### config.mk
export PLATFORM = ihp-sg13g2
export DESIGN_NAME = seg_code_rx
export DESIGN_NICKNAME = d
export VERILOG_FILES = /design/src/rtl/seg_pkg.sv /design/src/rtl/seg7_decode.sv /design/src/rtl/seg_code_rx.sv
export SDC_FILE = /design/constraint.sdc
export NUM_CORES = 1
export LEC_CHECK = 0
export ABC_AREA = 1
export BUFFER_PORTS_ARGS = -buffer_cell sg13g2_buf_2
export CAP_MARGIN = 20
export CORE_MARGIN = 20
export CORE_UTILIZATION = 50
export CTS_CLUSTER_SIZE = 6
export DETAILED_ROUTE_END_ITERATION = 10
export PLACE_DENSITY = 0.72
export SLEW_MARGIN = 30
export SYNTH_ARGS = -nofsm -noshare
export SYNTH_HDL_FRONTEND = slang
export SYNTH_HIERARCHICAL = 1
export SYNTH_SLANG_ARGS = --single-unit
### constraint.sdc
create_clock -name clk_2 -period 1.74 [get_ports clk_2]
set_clock_uncertainty 0.1 [all_clocks]
set_input_delay 0.174 -clock clk_2 [delete_from_list [all_inputs] [get_ports clk_2]]
set_output_delay 0.174 -clock clk_2 [all_outputs]
set_load 0.05 [all_outputs]
### src/rtl/seg_pkg.sv
// Shared definitions for the 7-segment code link: receiver FSM states and segment codes.
// Code bit 7 is dp, bits 6..0 are segments a..g.
package seg_pkg;

  typedef enum logic [1:0] {IDLE, DATA, STOP} rx_state_t;

  localparam logic [7:0] SEG_ZERO  = 8'h7E;
  localparam logic [7:0] SEG_ONE   = 8'h30;
  localparam logic [7:0] SEG_TWO   = 8'h6D;
  localparam logic [7:0] SEG_THREE = 8'h79;
  localparam logic [7:0] SEG_FOUR  = 8'h33;
  localparam logic [7:0] SEG_FIVE  = 8'h5B;
  localparam logic [7:0] SEG_SIX   = 8'h5F;
  localparam logic [7:0] SEG_SEVEN = 8'h70;
  localparam logic [7:0] SEG_EIGHT = 8'h7F;
  localparam logic [7:0] SEG_NINE  = 8'h7B;
  localparam logic [7:0] SEG_BLANK = 8'h00;
  localparam logic [7:0] SEG_HEX_A = 8'h77;
  localparam logic [7:0] SEG_HEX_B = 8'h1F;
  localparam logic [7:0] SEG_HEX_C = 8'h4E;
  localparam logic [7:0] SEG_HEX_D = 8'h3D;
  localparam logic [7:0] SEG_HEX_E = 8'h4F;
  localparam logic [7:0] SEG_HEX_F = 8'h47;

endpackage

### src/rtl/seg7_decode.sv
// Segment pattern -> digit lookup, combinational, no backpressure.
// SEG_HEX_EN adds the A..F glyphs to the table; otherwise they miss like any unknown pattern.
module seg7_decode
  import seg_pkg::*;
(
  input  logic [6:0] code,
  output logic       hit,
  output logic       blank,
  output logic [3:0] digit
);

  always_comb begin
    hit   = 1'b1;
    blank = 1'b0;
    digit = 4'd0;
    // dp is not part of the glyph, so lookup compares with bit 7 forced low
    case ({1'b0, code})
      SEG_ZERO:  digit = 4'd0;
      SEG_ONE:   digit = 4'd1;
      SEG_TWO:   digit = 4'd2;
      SEG_THREE: digit = 4'd3;
      SEG_FOUR:  digit = 4'd4;
      SEG_FIVE:  digit = 4'd5;
      SEG_SIX:   digit = 4'd6;
      SEG_SEVEN: digit = 4'd7;
      SEG_EIGHT: digit = 4'd8;
      SEG_NINE:  digit = 4'd9;
      SEG_BLANK: blank = 1'b1;
`ifdef SEG_HEX_EN
      SEG_HEX_A: digit = 4'hA;
      SEG_HEX_B: digit = 4'hB;
      SEG_HEX_C: digit = 4'hC;
      SEG_HEX_D: digit = 4'hD;
      SEG_HEX_E: digit = 4'hE;
      SEG_HEX_F: digit = 4'hF;
`endif
      default:   hit   = 1'b0;
    endcase
  end

endmodule

### src/rtl/seg_code_rx.sv
// Deserialises framed 8-bit segment codes (start 1, MSB first, stop 0) into a digit.
// Latency: results and pulses one cycle after the stop bit; no backpressure, bit_valid paces input.
// SEG_HEX_EN (in seg7_decode) extends the accepted glyphs with A..F.
module seg_code_rx
  import seg_pkg::*;
#(
  parameter int TIMEOUT   = 16,
  parameter int NBITS_CNT = 8
) (
  input  logic                 clk_2,
  input  logic                 reset_n,
  input  logic                 bit_in,
  input  logic                 bit_valid,
  output logic [3:0]           digit,
  output logic                 blank,
  output logic                 dp,
  output logic [7:0]           code_q,
  output logic                 digit_valid,
  output logic                 code_err,
  output logic                 frame_err,
  output logic [NBITS_CNT-1:0] frame_cnt
);

  localparam int TW = $clog2(TIMEOUT);
  localparam logic [TW-1:0] TMAX = TW'(TIMEOUT - 1);

  rx_state_t     state_q, state_d;
  logic [7:0]    shreg_q;
  logic [2:0]    bit_cnt_q;
  logic [TW-1:0] idle_cnt_q;

  logic shift_en, frame_done, stop_bad, tmo;
  logic dec_hit, dec_blank;
  logic [3:0] dec_digit;

  seg7_decode u_decode (
    .code  (shreg_q[6:0]),
    .hit   (dec_hit),
    .blank (dec_blank),
    .digit (dec_digit)
  );

  always_comb begin
    state_d    = state_q;
    shift_en   = 1'b0;
    frame_done = 1'b0;
    stop_bad   = 1'b0;
    tmo        = 1'b0;
    case (state_q)
      IDLE: begin
        if (bit_valid && bit_in) state_d = DATA;
      end
      DATA: begin
        if (bit_valid) begin
          shift_en = 1'b1;
          if (bit_cnt_q == 3'd7) state_d = STOP;
        end else if (idle_cnt_q == TMAX) begin
          tmo     = 1'b1;
          state_d = IDLE;
        end
      end
      STOP: begin
        if (bit_valid) begin
          if (bit_in) stop_bad   = 1'b1;
          else        frame_done = 1'b1;
          state_d = IDLE;
        end else if (idle_cnt_q == TMAX) begin
          tmo     = 1'b1;
          state_d = IDLE;
        end
      end
      default: state_d = IDLE;
    endcase
  end

  always_ff @(posedge clk_2) begin
    if (!reset_n) begin
      state_q     <= IDLE;
      shreg_q     <= 8'h00;
      bit_cnt_q   <= 3'd0;
      idle_cnt_q  <= '0;
      digit       <= 4'd0;
      blank       <= 1'b0;
      dp          <= 1'b0;
      code_q      <= 8'h00;
      digit_valid <= 1'b0;
      code_err    <= 1'b0;
      frame_err   <= 1'b0;
      frame_cnt   <= '0;
    end else begin
      state_q     <= state_d;
      digit_valid <= frame_done && dec_hit;
      code_err    <= frame_done && !dec_hit;
      frame_err   <= stop_bad || tmo;

      if (state_q == IDLE)  bit_cnt_q <= 3'd0;
      else if (shift_en)    bit_cnt_q <= bit_cnt_q + 3'd1;
      if (shift_en)         shreg_q   <= {shreg_q[6:0], bit_in};

      // Gap counter only runs inside a frame and restarts on every accepted bit
      if (state_q != IDLE && !bit_valid && !tmo) idle_cnt_q <= idle_cnt_q + 1'b1;
      else                                       idle_cnt_q <= '0;

      if (frame_done) begin
        code_q <= shreg_q;
        if (dec_hit) begin
          digit     <= dec_digit;
          blank     <= dec_blank;
          dp        <= shreg_q[7];
          frame_cnt <= frame_cnt + 1'b1;
        end
      end
    end
  end

endmodule

==> results of run 1 <==
-- kinds of logic after synthesis --
group,Yosys count,share of synthesized area
flip-flops,42,0.545
buffers and inverters,47,0.0793
other,1,0.00192
AND/OR/NAND/NOR,109,0.242
AO/OA/AOI/OAI,55,0.132
-- layout by cell type, fill, tap and decap left out, drive strengths merged --
master / instances
nand4: 1
o21ai: 26
nand2b: 6
a21oi: 29
nor2: 33
nand2: 29
nand3: 8
inv: 45
nor2b: 11
tiehi: 42
buf: 53
or2: 1
dfrbpq: 42
and2: 1
nor3: 19
-- Yosys cell counts, drive strengths merged --
cell type  instances
nand4              1
nor3              19
a21oi             29
and2               1
nor2b             11
nand3              8
buf                8
dfrbpq            42
inv               39
nand2             29
nand2b             6
tiehi              1
nor2              33
or2                1
o21ai             26
-- flip-flops by register name, indices dropped and copies added (netlist names), 2 cells and up --
signal      cells
bit_cnt_q       3
state_q         2
idle_cnt_q      4
frame_cnt       8
code_q          8
shreg_q         8
digit           4
-- cell type report --
cell class                 count  area share
sequential                    42       0.451
multi-input combinational    164       0.310
timing repair buffer          44      0.0883
tie                           42      0.0668
inverter                      39      0.0485
clock buffer                   9      0.0286
clock inverter                 6     0.00716
-- per-layer routing --
layer / GRT usage / vias to the layer above
Metal5: 0 / -
Metal4: 0 / 0
Metal3: 0.0830 / 24
Metal2: 0.143 / 758
Metal1: - / 989
-- final timing paths --
path / startpoint / to / cells past startpoint
worst max-delay path: shreg_q[3] / digit[1] / 13
worst min-delay path: reset_n / frame_cnt[7] / 3
worst max register to register: shreg_q[3] / digit[1] / 13
worst min register to register: idle_cnt_q[0] / idle_cnt_q[0] / 1
-- power by group --
part | internal [mW] | switching [mW]
Combinational | 0.0278 | 0.0608
Sequential | 1.32 | 0.0137
Clock | 0.200 | 0.216
-- timing repair --
item	CTS	global route
endpoints found under the setup margin	0	11
endpoints found under the hold margin	0	0
setup buffers	0	2
hold buffers	0	0
-- critical path, stage by stage (launching register included) --
cell and delay [ns]:
dfrbpq_1 0.28, nor2b_2 0.18, nand2_1 0.06, nor2_1 0.08, nor2_1 0.06, nor2b_1 0.07, nand2_1 0.05, inv_1 0.05
nor3_2 0.12, buf_8 0.11, buf_1 0.10, buf_8 0.10, o21ai_1 0.05, a21oi_1 0.07
-- per-stage QoR --
| stage | utilization | hold slack [ns] | total power, mW | instances | cell area (um2) |
|---|---|---|---|---|---|
| after floorplan | - | 0.145 | 1.42 | 295 | 4080 |
| after global placement | 0.608 | 0.161 | 1.44 | 329 | 4370 |
| after detailed placement | 0.608 | 0.164 | 1.44 | 329 | 4370 |
| after CTS | 0.631 | 0.0430 | 1.85 | 344 | 4530 |
| after global routing | 0.635 | 0.0393 | 1.90 | 346 | 4560 |
| final | 0.635 | 0.0513 | 1.84 | 346 | 4560 |
==> results.sh, run 1 <==
export IMPL_status="complete, no violations"
export IMPL_start_kind="flop"
export IMPL_routed_top_layer="Metal4"
export IMPL_synth_top_cell_by_area="dfrbpq_1"
export IMPL_routed_wl_um=5950
export IMPL_place_hpwl_um=4640
export IMPL_multi_input_area_mm2=0.00141
export IMPL_place_congestion=0.471
export IMPL_cts_buffer_depth=2
export IMPL_antennaDiodeCount=0
export IMPL_min_period_over_period=0.919
export IMPL_vias=1771
export IMPL_cts_resized=0
export IMPL_cts_sinks=42
export IMPL_worstSetupPathType="reg2reg"
export IMPL_tightest_slew_ns=0.307
export IMPL_grt_antenna_before_repair=0
export IMPL_die_area_mm2=0.0161
export IMPL_worstPathMaxFanout=8
export IMPL_drv_cap=0
export IMPL_layout_drive_gt1_share=0.145
export IMPL_final_nets=346
export IMPL_cts_tree="built"
export IMPL_dr_pass1_iters=4
export IMPL_core_mm2=0.00719
export IMPL_setup_viol=0
export IMPL_grt_pass1_vias=1720
export IMPL_drv_fanout=0
export IMPL_avgSynthCellArea_um2=14.9
export IMPL_min_path_type="in2reg"
export IMPL_pwr_density_cell_mw_per_mm2=403
export IMPL_cp_end_kind="flop"
export IMPL_power_leakage_nw=179
export IMPL_ant_nets=0
export IMPL_via_per_inst=5.12
export IMPL_worstSkewPairLatency_ns=0.23
export IMPL_maxSlewHeadroom=0.877
export IMPL_numCtsBuffers=9
export IMPL_cts_root_buf="buf_4"
export IMPL_area_delta_synth_final_pct=20.8
export IMPL_setup_ws_ns=0.142
export IMPL_synth_distinct_cells=23
export IMPL_h_tree_depth=3
export IMPL_routedWlPerCell_um=17.2
export IMPL_port_buffers=28
export IMPL_fmax_mhz=626
export IMPL_arrival_ns=1.60
export IMPL_dr_wl_metal4_um=115
export IMPL_fill_cells=392
export IMPL_yosysTopAreaCellShare=0.545
export IMPL_die_w_um=127
export IMPL_dp_slack_ns=0.0719
export IMPL_track_usage=0.0545
export IMPL_tns_ns=0
export IMPL_tap_cell_count=0
export IMPL_slew_viol_final=0
export IMPL_syn_inst=254
export IMPL_die_h_um=127
export IMPL_critPathRequiredTime_ns=1.74
export IMPL_worst_ir_drop_vdd_uv=4170
export IMPL_grt_ovfl_total=0
export IMPL_netlist_area_mm2=0.00378
export IMPL_drc=0
export IMPL_period_needed_ns=1.60
export IMPL_ys_seq_area_frac=0.545
export IMPL_clkTransAtPathRegs_ns=0.04
export IMPL_rrSetupSlack_ns=0.14
export IMPL_yosysWarnings=4
export IMPL_grt_pass1_wl_um=9670
export IMPL_ioPinCount=29
export IMPL_hold_viol_final=0
export IMPL_grt_setup_unrepaired="no"
export IMPL_num_rows=22
export IMPL_grt_max_degree=9
export IMPL_seq_area_mm2=0.00206
export IMPL_ys_ff_latch=42
export IMPL_synthTopCellsByArea="dfrbpq_1 (54%), a21oi_1 (7.0%), o21ai_1 (6.2%), nor2_1 (6.1%), inv_1 (5.2%)"
export IMPL_wl_metal2_um=3250
export IMPL_drtIter0Drc=94
export IMPL_metal3_length_um=2580
export IMPL_start_util=0.526
Power figures use the tool's default switching activity.
==> inputs of run 2 (changes only) <==
--- a/config.mk
+++ b/config.mk
@@ -9,10 +9,11 @@
 export BUFFER_PORTS_ARGS = -buffer_cell sg13g2_buf_2
 export CAP_MARGIN = 20
 export CORE_MARGIN = 20
-export CORE_UTILIZATION = 50
+export CORE_UTILIZATION = 57
 export CTS_CLUSTER_SIZE = 6
 export DETAILED_ROUTE_END_ITERATION = 10
-export PLACE_DENSITY = 0.72
+export PLACE_DENSITY = 0.81
+export SKIP_LAST_GASP = 1
 export SLEW_MARGIN = 30
 export SYNTH_ARGS = -nofsm -noshare
 export SYNTH_HDL_FRONTEND = slang
==> results.sh, run 2 (synthesis gave the netlist of run 1 again) <==
export IMPL_ant_nets=0
export IMPL_seq_power_share=0.722
export IMPL_place_hpwl_um=4760
export IMPL_hold_viol_final=0
export IMPL_place_area_mm2=0.00435
export IMPL_final_nets=345
export IMPL_min_period_over_period=0.935
export IMPL_port_buffers=28
export IMPL_p_sw_uw=299
export IMPL_routed_wl_um=6050
export IMPL_die_w_um=121
export IMPL_dr_pass1_iters=4
export IMPL_design_area_mm2=0.00454
export IMPL_total_power_mw=1.85
export IMPL_track_usage=0.0621
export IMPL_arrival_ns=1.64
export IMPL_drtIter0Drc=125
export IMPL_layout_drive_gt1_share=0.142
export IMPL_area_delta_synth_final_pct=20.2
export IMPL_reg_top3="code_q (8), frame_cnt (8), shreg_q (8)"
export IMPL_rr_endpoint="digit[0]"
export IMPL_p_clk_frac=0.230
export IMPL_start_util=0.616
export IMPL_status="complete, no violations"
export IMPL_intPower_mw=1.55
export IMPL_worstSetupPathType="reg2reg"
export IMPL_comb_power_share=0.048
export IMPL_tap_cell_count=0
export IMPL_grt_ovfl_total=0
export IMPL_tightest_slew_ns=0.215
export IMPL_die_area_mm2=0.0147
export IMPL_cts_sinks=42
export IMPL_start_kind="flop"
export IMPL_cpMaxStageDelayCell="dfrbpq_1"
export IMPL_cts_buffer_depth=2
export IMPL_place_congestion=0.469
export IMPL_pwr_density_cell_mw_per_mm2=407
export IMPL_switching_share=0.162
export IMPL_vias=1790
export IMPL_dp_cells=328
export IMPL_worst_ir_drop_vdd_uv=3140
export IMPL_core_mm2=0.00613
export IMPL_cp_end_kind="flop"
export IMPL_mostFrequentLayoutCells="inv_1 (42), dfrbpq_1 (42), tiehi (42)"
export IMPL_drc=0
export IMPL_period_needed_ns=1.63
export IMPL_fmax_mhz=615
export IMPL_cts_hold_buf=0
export IMPL_slew_viol_final=0
export IMPL_fill_cells=291
export IMPL_cp_cell_sequence="buf_1, nand3_1, nand2b_1, nand2_1, nor2_1, nand2_1, inv_1, nor3_2, buf_8, buf_1, buf_1, a21oi_1"
export IMPL_cts_root_buf="buf_4"
export IMPL_power_leakage_nw=118
export IMPL_h_tree_depth=3
export IMPL_numCtsBuffers=9
export IMPL_r2r_cells=12
export IMPL_rrSetupSlack_ns=0.11
export IMPL_hold_start="reset_n"
export IMPL_min_path_type="in2reg"
export IMPL_drv_cap=0
export IMPL_worstSkewPairLatency_ns=0.23
export IMPL_worstPathMaxFanout=8
export IMPL_antennaDiodeCount=0
export IMPL_path_common_cell="buf_1"
export IMPL_holdPathStages=3
export IMPL_critPathRequiredTime_ns=1.75
export IMPL_grt_max_degree=9
export IMPL_cts_tree="built"
export IMPL_grt_antenna_before_repair=0
export IMPL_clkTransAtPathRegs_ns=0.05
export IMPL_whs_ns=0.0578
export IMPL_setup_viol=0
export IMPL_ioPinCount=29
export IMPL_timing_rr_start="shreg_q[4]"
export IMPL_maxSlewHeadroom=0.914
export IMPL_holdPathEnd="shreg_q[7]"
export IMPL_cp_slowest_stage_delay_ns=0.27
export IMPL_num_rows=20
export IMPL_grt_pass1_vias=1793
export IMPL_grt_pass1_wl_um=10100
export IMPL_final_cells=345
export IMPL_drv_fanout=0
export IMPL_die_h_um=121
export IMPL_via_per_inst=5.19
export IMPL_routedWlPerCell_um=17.5
==> run 2: worst max-delay path by stage <==
stage / startpoint / endpoint / slack [ns] / cells after the start
3_5_place_dp: shreg_q[4] / digit[0] / 0.05 / 11
5_1_grt: shreg_q[4] / digit[0] / -0.01 / 12
2_1_floorplan: shreg_q[3] / frame_cnt[0] / 0.33 / 11
4_1_cts: shreg_q[4] / digit[0] / 0.03 / 11
3_3_place_gp: shreg_q[4] / digit[1] / 0.16 / 11
6_report: shreg_q[4] / digit[0] / 0.11 / 12
==> run 2: worst max-delay path: cells and delay by family (launching register included) <==
kind                   cells  cell delay [ns]
AOI/OAI and AO/OA          1             0.06
buffers and inverters      5             0.56
DFF                        1             0.27
and+or+nand+nor            6             0.51
==> run 2: cell type report <==
type | instances | area, um2 | share of cell area
clock buffers | 9 | 131 | 0.0288
clock inverters | 6 | 32.7 | 0.00719
multi-input cells | 164 | 1410 | 0.311
flip-flops and latches | 42 | 2060 | 0.453
tie cells | 42 | 305 | 0.0671
inverters | 39 | 221 | 0.0488
repair buffers | 43 | 379 | 0.0835
==> run 2: power groups by stage <==
stage / registers, mW / clock network (mW) / logic (mW)
CTS: 1.33 / 0.435 / 0.0869
global placement: 1.35 / 0 / 0.0837
global route: 1.33 / 0.476 / 0.102
floorplan: 1.35 / 0 / 0.0654
detailed placement: 1.35 / 0 / 0.0865
finish: 1.33 / 0.425 / 0.0884
==> run 2: metal layers <==
| layer | vias up | GRT usage | routed length, um |
|---|---|---|---|
| Metal1 | 989 | - | - |
| Metal4 | 0 | 0 | 170 |
| Metal3 | 31 | 0.0962 | 2630 |
| Metal2 | 770 | 0.160 | 3250 |
| Metal5 | - | 0 | 0 |
==> run 2: what timing repair did <==
| action | 4_1_cts | 5_1_grt |
|---|---|---|
| setup buffers | 0 | 2 |
| gates resized for setup | 0 | 0 |
| endpoints found under the setup margin | 0 | 13 |
==> run 2: metrics by stage <==
step / util / TNS (ns) / worst slack [ns]
2_1_floorplan: - / 0 / 0.335
3_3_place_gp: 0.709 / 0 / 0.165
3_5_place_dp: 0.709 / 0 / 0.0542
4_1_cts: 0.735 / 0 / 0.0344
5_1_grt: 0.740 / -0.0288 / -0.0123
6_report: 0.740 / 0 / 0.113
==> inputs of run 3 (changes only) <==
--- a/config.mk
+++ b/config.mk
@@ -17,5 +17,4 @@
 export SLEW_MARGIN = 30
 export SYNTH_ARGS = -nofsm -noshare
 export SYNTH_HDL_FRONTEND = slang
-export SYNTH_HIERARCHICAL = 1
 export SYNTH_SLANG_ARGS = --single-unit
==> results.sh, run 3 <==
export IMPL_status="complete, no violations"
export IMPL_fmax_mhz=686
export IMPL_reg_top3="code_q (8), frame_cnt (8), shreg_q (8)"
export IMPL_drv_fanout=0
export IMPL_cts_hold_buf=0
export IMPL_ys_ff_latch=42
export IMPL_total_power_mw=1.86
export IMPL_p_clk_frac=0.230
export IMPL_whs_ns=0.0555
export IMPL_arrival_ns=1.46
export IMPL_yosysMostFrequentCell="dfrbpq_1"
export IMPL_power_leakage_nw=142
export IMPL_holdPathEnd="code_q[4]"
export IMPL_p_sw_uw=314
export IMPL_die_area_mm2=0.0152
export IMPL_tns_ns=0
export IMPL_switching_share=0.169
export IMPL_netlist_area_mm2=0.00395
export IMPL_fill_cells=330
export IMPL_drtIter0Drc=103
export IMPL_start_kind="flop"
export IMPL_syn_inst=255
export IMPL_slew_viol_final=0
export IMPL_avgSynthCellArea_um2=15.5
export IMPL_wl_metal2_um=3580
export IMPL_start_util=0.599
export IMPL_routed_top_layer="Metal4"
export IMPL_via_per_inst=5.35
export IMPL_rrSetupSlack_ns=0.28
export IMPL_synth_flop_cell="dfrbpq_1"
export IMPL_grt_pass1_wl_um=10600
export IMPL_num_rows=21
export IMPL_routedWlPerCell_um=19.1
export IMPL_dp_cells=326
export IMPL_core_mm2=0.00659
export IMPL_synth_distinct_cells=29
export IMPL_yosysWarnings=1
export IMPL_synth_top_cell_by_area="dfrbpq_1"
export IMPL_mostFrequentLayoutCells="dfrbpq_1 (42), tiehi (42), nand2_1 (29)"
export IMPL_hold_start="reset_n"
export IMPL_antennaDiodeCount=0
export IMPL_cts_resized=0
export IMPL_holdPathStages=3
export IMPL_grt_setup_unrepaired="no"
export IMPL_comb_power_share=0.055
export IMPL_layout_drive_gt1_share=0.196
export IMPL_grt_max_degree=9
export IMPL_cts_buffer_depth=2
export IMPL_vias=1825
export IMPL_post_cts_setup_buffer_count=0
export IMPL_cts_tree="built"
export IMPL_intPower_mw=1.55
export IMPL_maxSlewHeadroom=0.926
export IMPL_track_usage=0.0618
export IMPL_cp_end_kind="flop"
export IMPL_dr_pass1_iters=4
export IMPL_dp_slack_ns=0.304
export IMPL_crit_path_start="shreg_q[4]"
export IMPL_pwr_density_cell_mw_per_mm2=404
export IMPL_h_tree_depth=3
export IMPL_clkTransAtPathRegs_ns=0.05
export IMPL_numCtsBuffers=9
export IMPL_dr_wl_metal4_um=121
export IMPL_tightest_slew_ns=0.185
export IMPL_seq_power_share=0.715
export IMPL_synth_commonest_cells="dfrbpq_1 (42), nand2_1 (29), nor2_1 (28), a21oi_1 (27), o21ai_1 (20)"
export IMPL_tap_cell_count=0
export IMPL_min_period_over_period=0.838
export IMPL_ys_seq_area_frac=0.521
export IMPL_grt_antenna_before_repair=0
export IMPL_setup_viol=0
export IMPL_port_buffers=28
export IMPL_metal3_length_um=2830
export IMPL_cts_root_buf="buf_4"
export IMPL_worstSkewPairLatency_ns=0.23
export IMPL_critPathRequiredTime_ns=1.74
export IMPL_routed_wl_um=6530
export IMPL_period_needed_ns=1.46
export IMPL_die_h_um=123
export IMPL_timing_rr_start="shreg_q[4]"
export IMPL_final_cells=341
export IMPL_ioPinCount=29
export IMPL_grt_pass1_vias=1825
export IMPL_die_w_um=123
export IMPL_ant_nets=0
export IMPL_place_congestion=0.513
export IMPL_grt_ovfl_total=0
export IMPL_worst_ir_drop_vdd_uv=2830
export IMPL_hold_viol_final=0
export IMPL_yosysTopAreaCellShare=0.521
export IMPL_setup_ws_ns=0.281
export IMPL_synthTopCellsByArea="dfrbpq_1 (52%), a21oi_1 (6.2%), nand2_1 (5.3%), nor2_1 (5.1%), o21ai_1 (4.6%)"
export IMPL_cts_sinks=42
export IMPL_r2r_cells=10
export IMPL_worstPathMaxFanout=7
export IMPL_rr_endpoint="frame_cnt[4]"
export IMPL_final_nets=341
export IMPL_worstSetupPathType="reg2reg"
export IMPL_place_hpwl_um=5120
export IMPL_drc=0
export IMPL_min_path_type="in2reg"
export IMPL_area_delta_synth_final_pct=16.9
export IMPL_drv_cap=0
run 3: power by group through the flow:
stage / registers (mW) / clock network (mW) / logic, mW
floorplan: 1.35 / 0 / 0.0904
global placement: 1.35 / 0 / 0.0952
detailed placement: 1.35 / 0 / 0.0984
CTS: 1.33 / 0.440 / 0.0990
global route: 1.33 / 0.479 / 0.115
finish: 1.33 / 0.429 / 0.102
run 3: per-layer routing:
| layer | vias to the layer above | track usage |
|---|---|---|
| Metal2 | 802 | 0.161 |
| Metal1 | 997 | - |
| Metal4 | 0 | 0 |
| Metal3 | 26 | 0.0943 |
| Metal5 | - | 0 |
run 3: how the worst max path moves through the flow:
stage               cells after the start  slack [ns]            to
floorplan                               9        0.48  frame_cnt[7]
global placement                       10        0.34  frame_cnt[5]
detailed placement                     10        0.30  frame_cnt[4]
CTS                                    10        0.28  frame_cnt[4]
global route                           10        0.11  frame_cnt[4]
finish                                 10        0.28  frame_cnt[4]
run 3: through the flow:
| step | instance area [um2] | utilization |
|---|---|---|
| floorplan | 4250 | - |
| global placement | 4450 | 0.675 |
| detailed placement | 4450 | 0.675 |
| CTS | 4620 | 0.700 |
| global route | 4620 | 0.700 |
| finish | 4620 | 0.700 |
run 3: worst max-delay path: stages, from the launching register on:
cell	delay [ns]
dfrbpq_1	0.24
nand2_2	0.10
nor2_2	0.10
inv_2	0.05
a21oi_2	0.08
nor2_2	0.05
nand3_1	0.09
buf_1	0.16
buf_1	0.17
nand3_1	0.10
a21oi_1	0.09
run 3: logic make-up (layout without fill, tap and decap cells):
kind of cell | Yosys count | in the layout | synth area share
flip-flops | 42 | 42 | 0.521
AO/OA/AOI/OAI | 49 | 49 | 0.115
buffers and inverters | 37 | 82 | 0.0758
XOR/XNOR | 5 | 5 | 0.0184
AND/OR/NAND/NOR | 121 | 121 | 0.267
other | 1 | 42 | 0.00184
run 3: cell type report:
cell class | count | area (um2) | share of cell area
clock buffer | 9 | 131 | 0.0283
clock inverter | 6 | 32.7 | 0.00708
inverter | 26 | 158 | 0.0342
multi-input combinational | 175 | 1580 | 0.343
sequential | 42 | 2060 | 0.446
tie | 42 | 305 | 0.0660
timing repair buffer | 41 | 348 | 0.0755
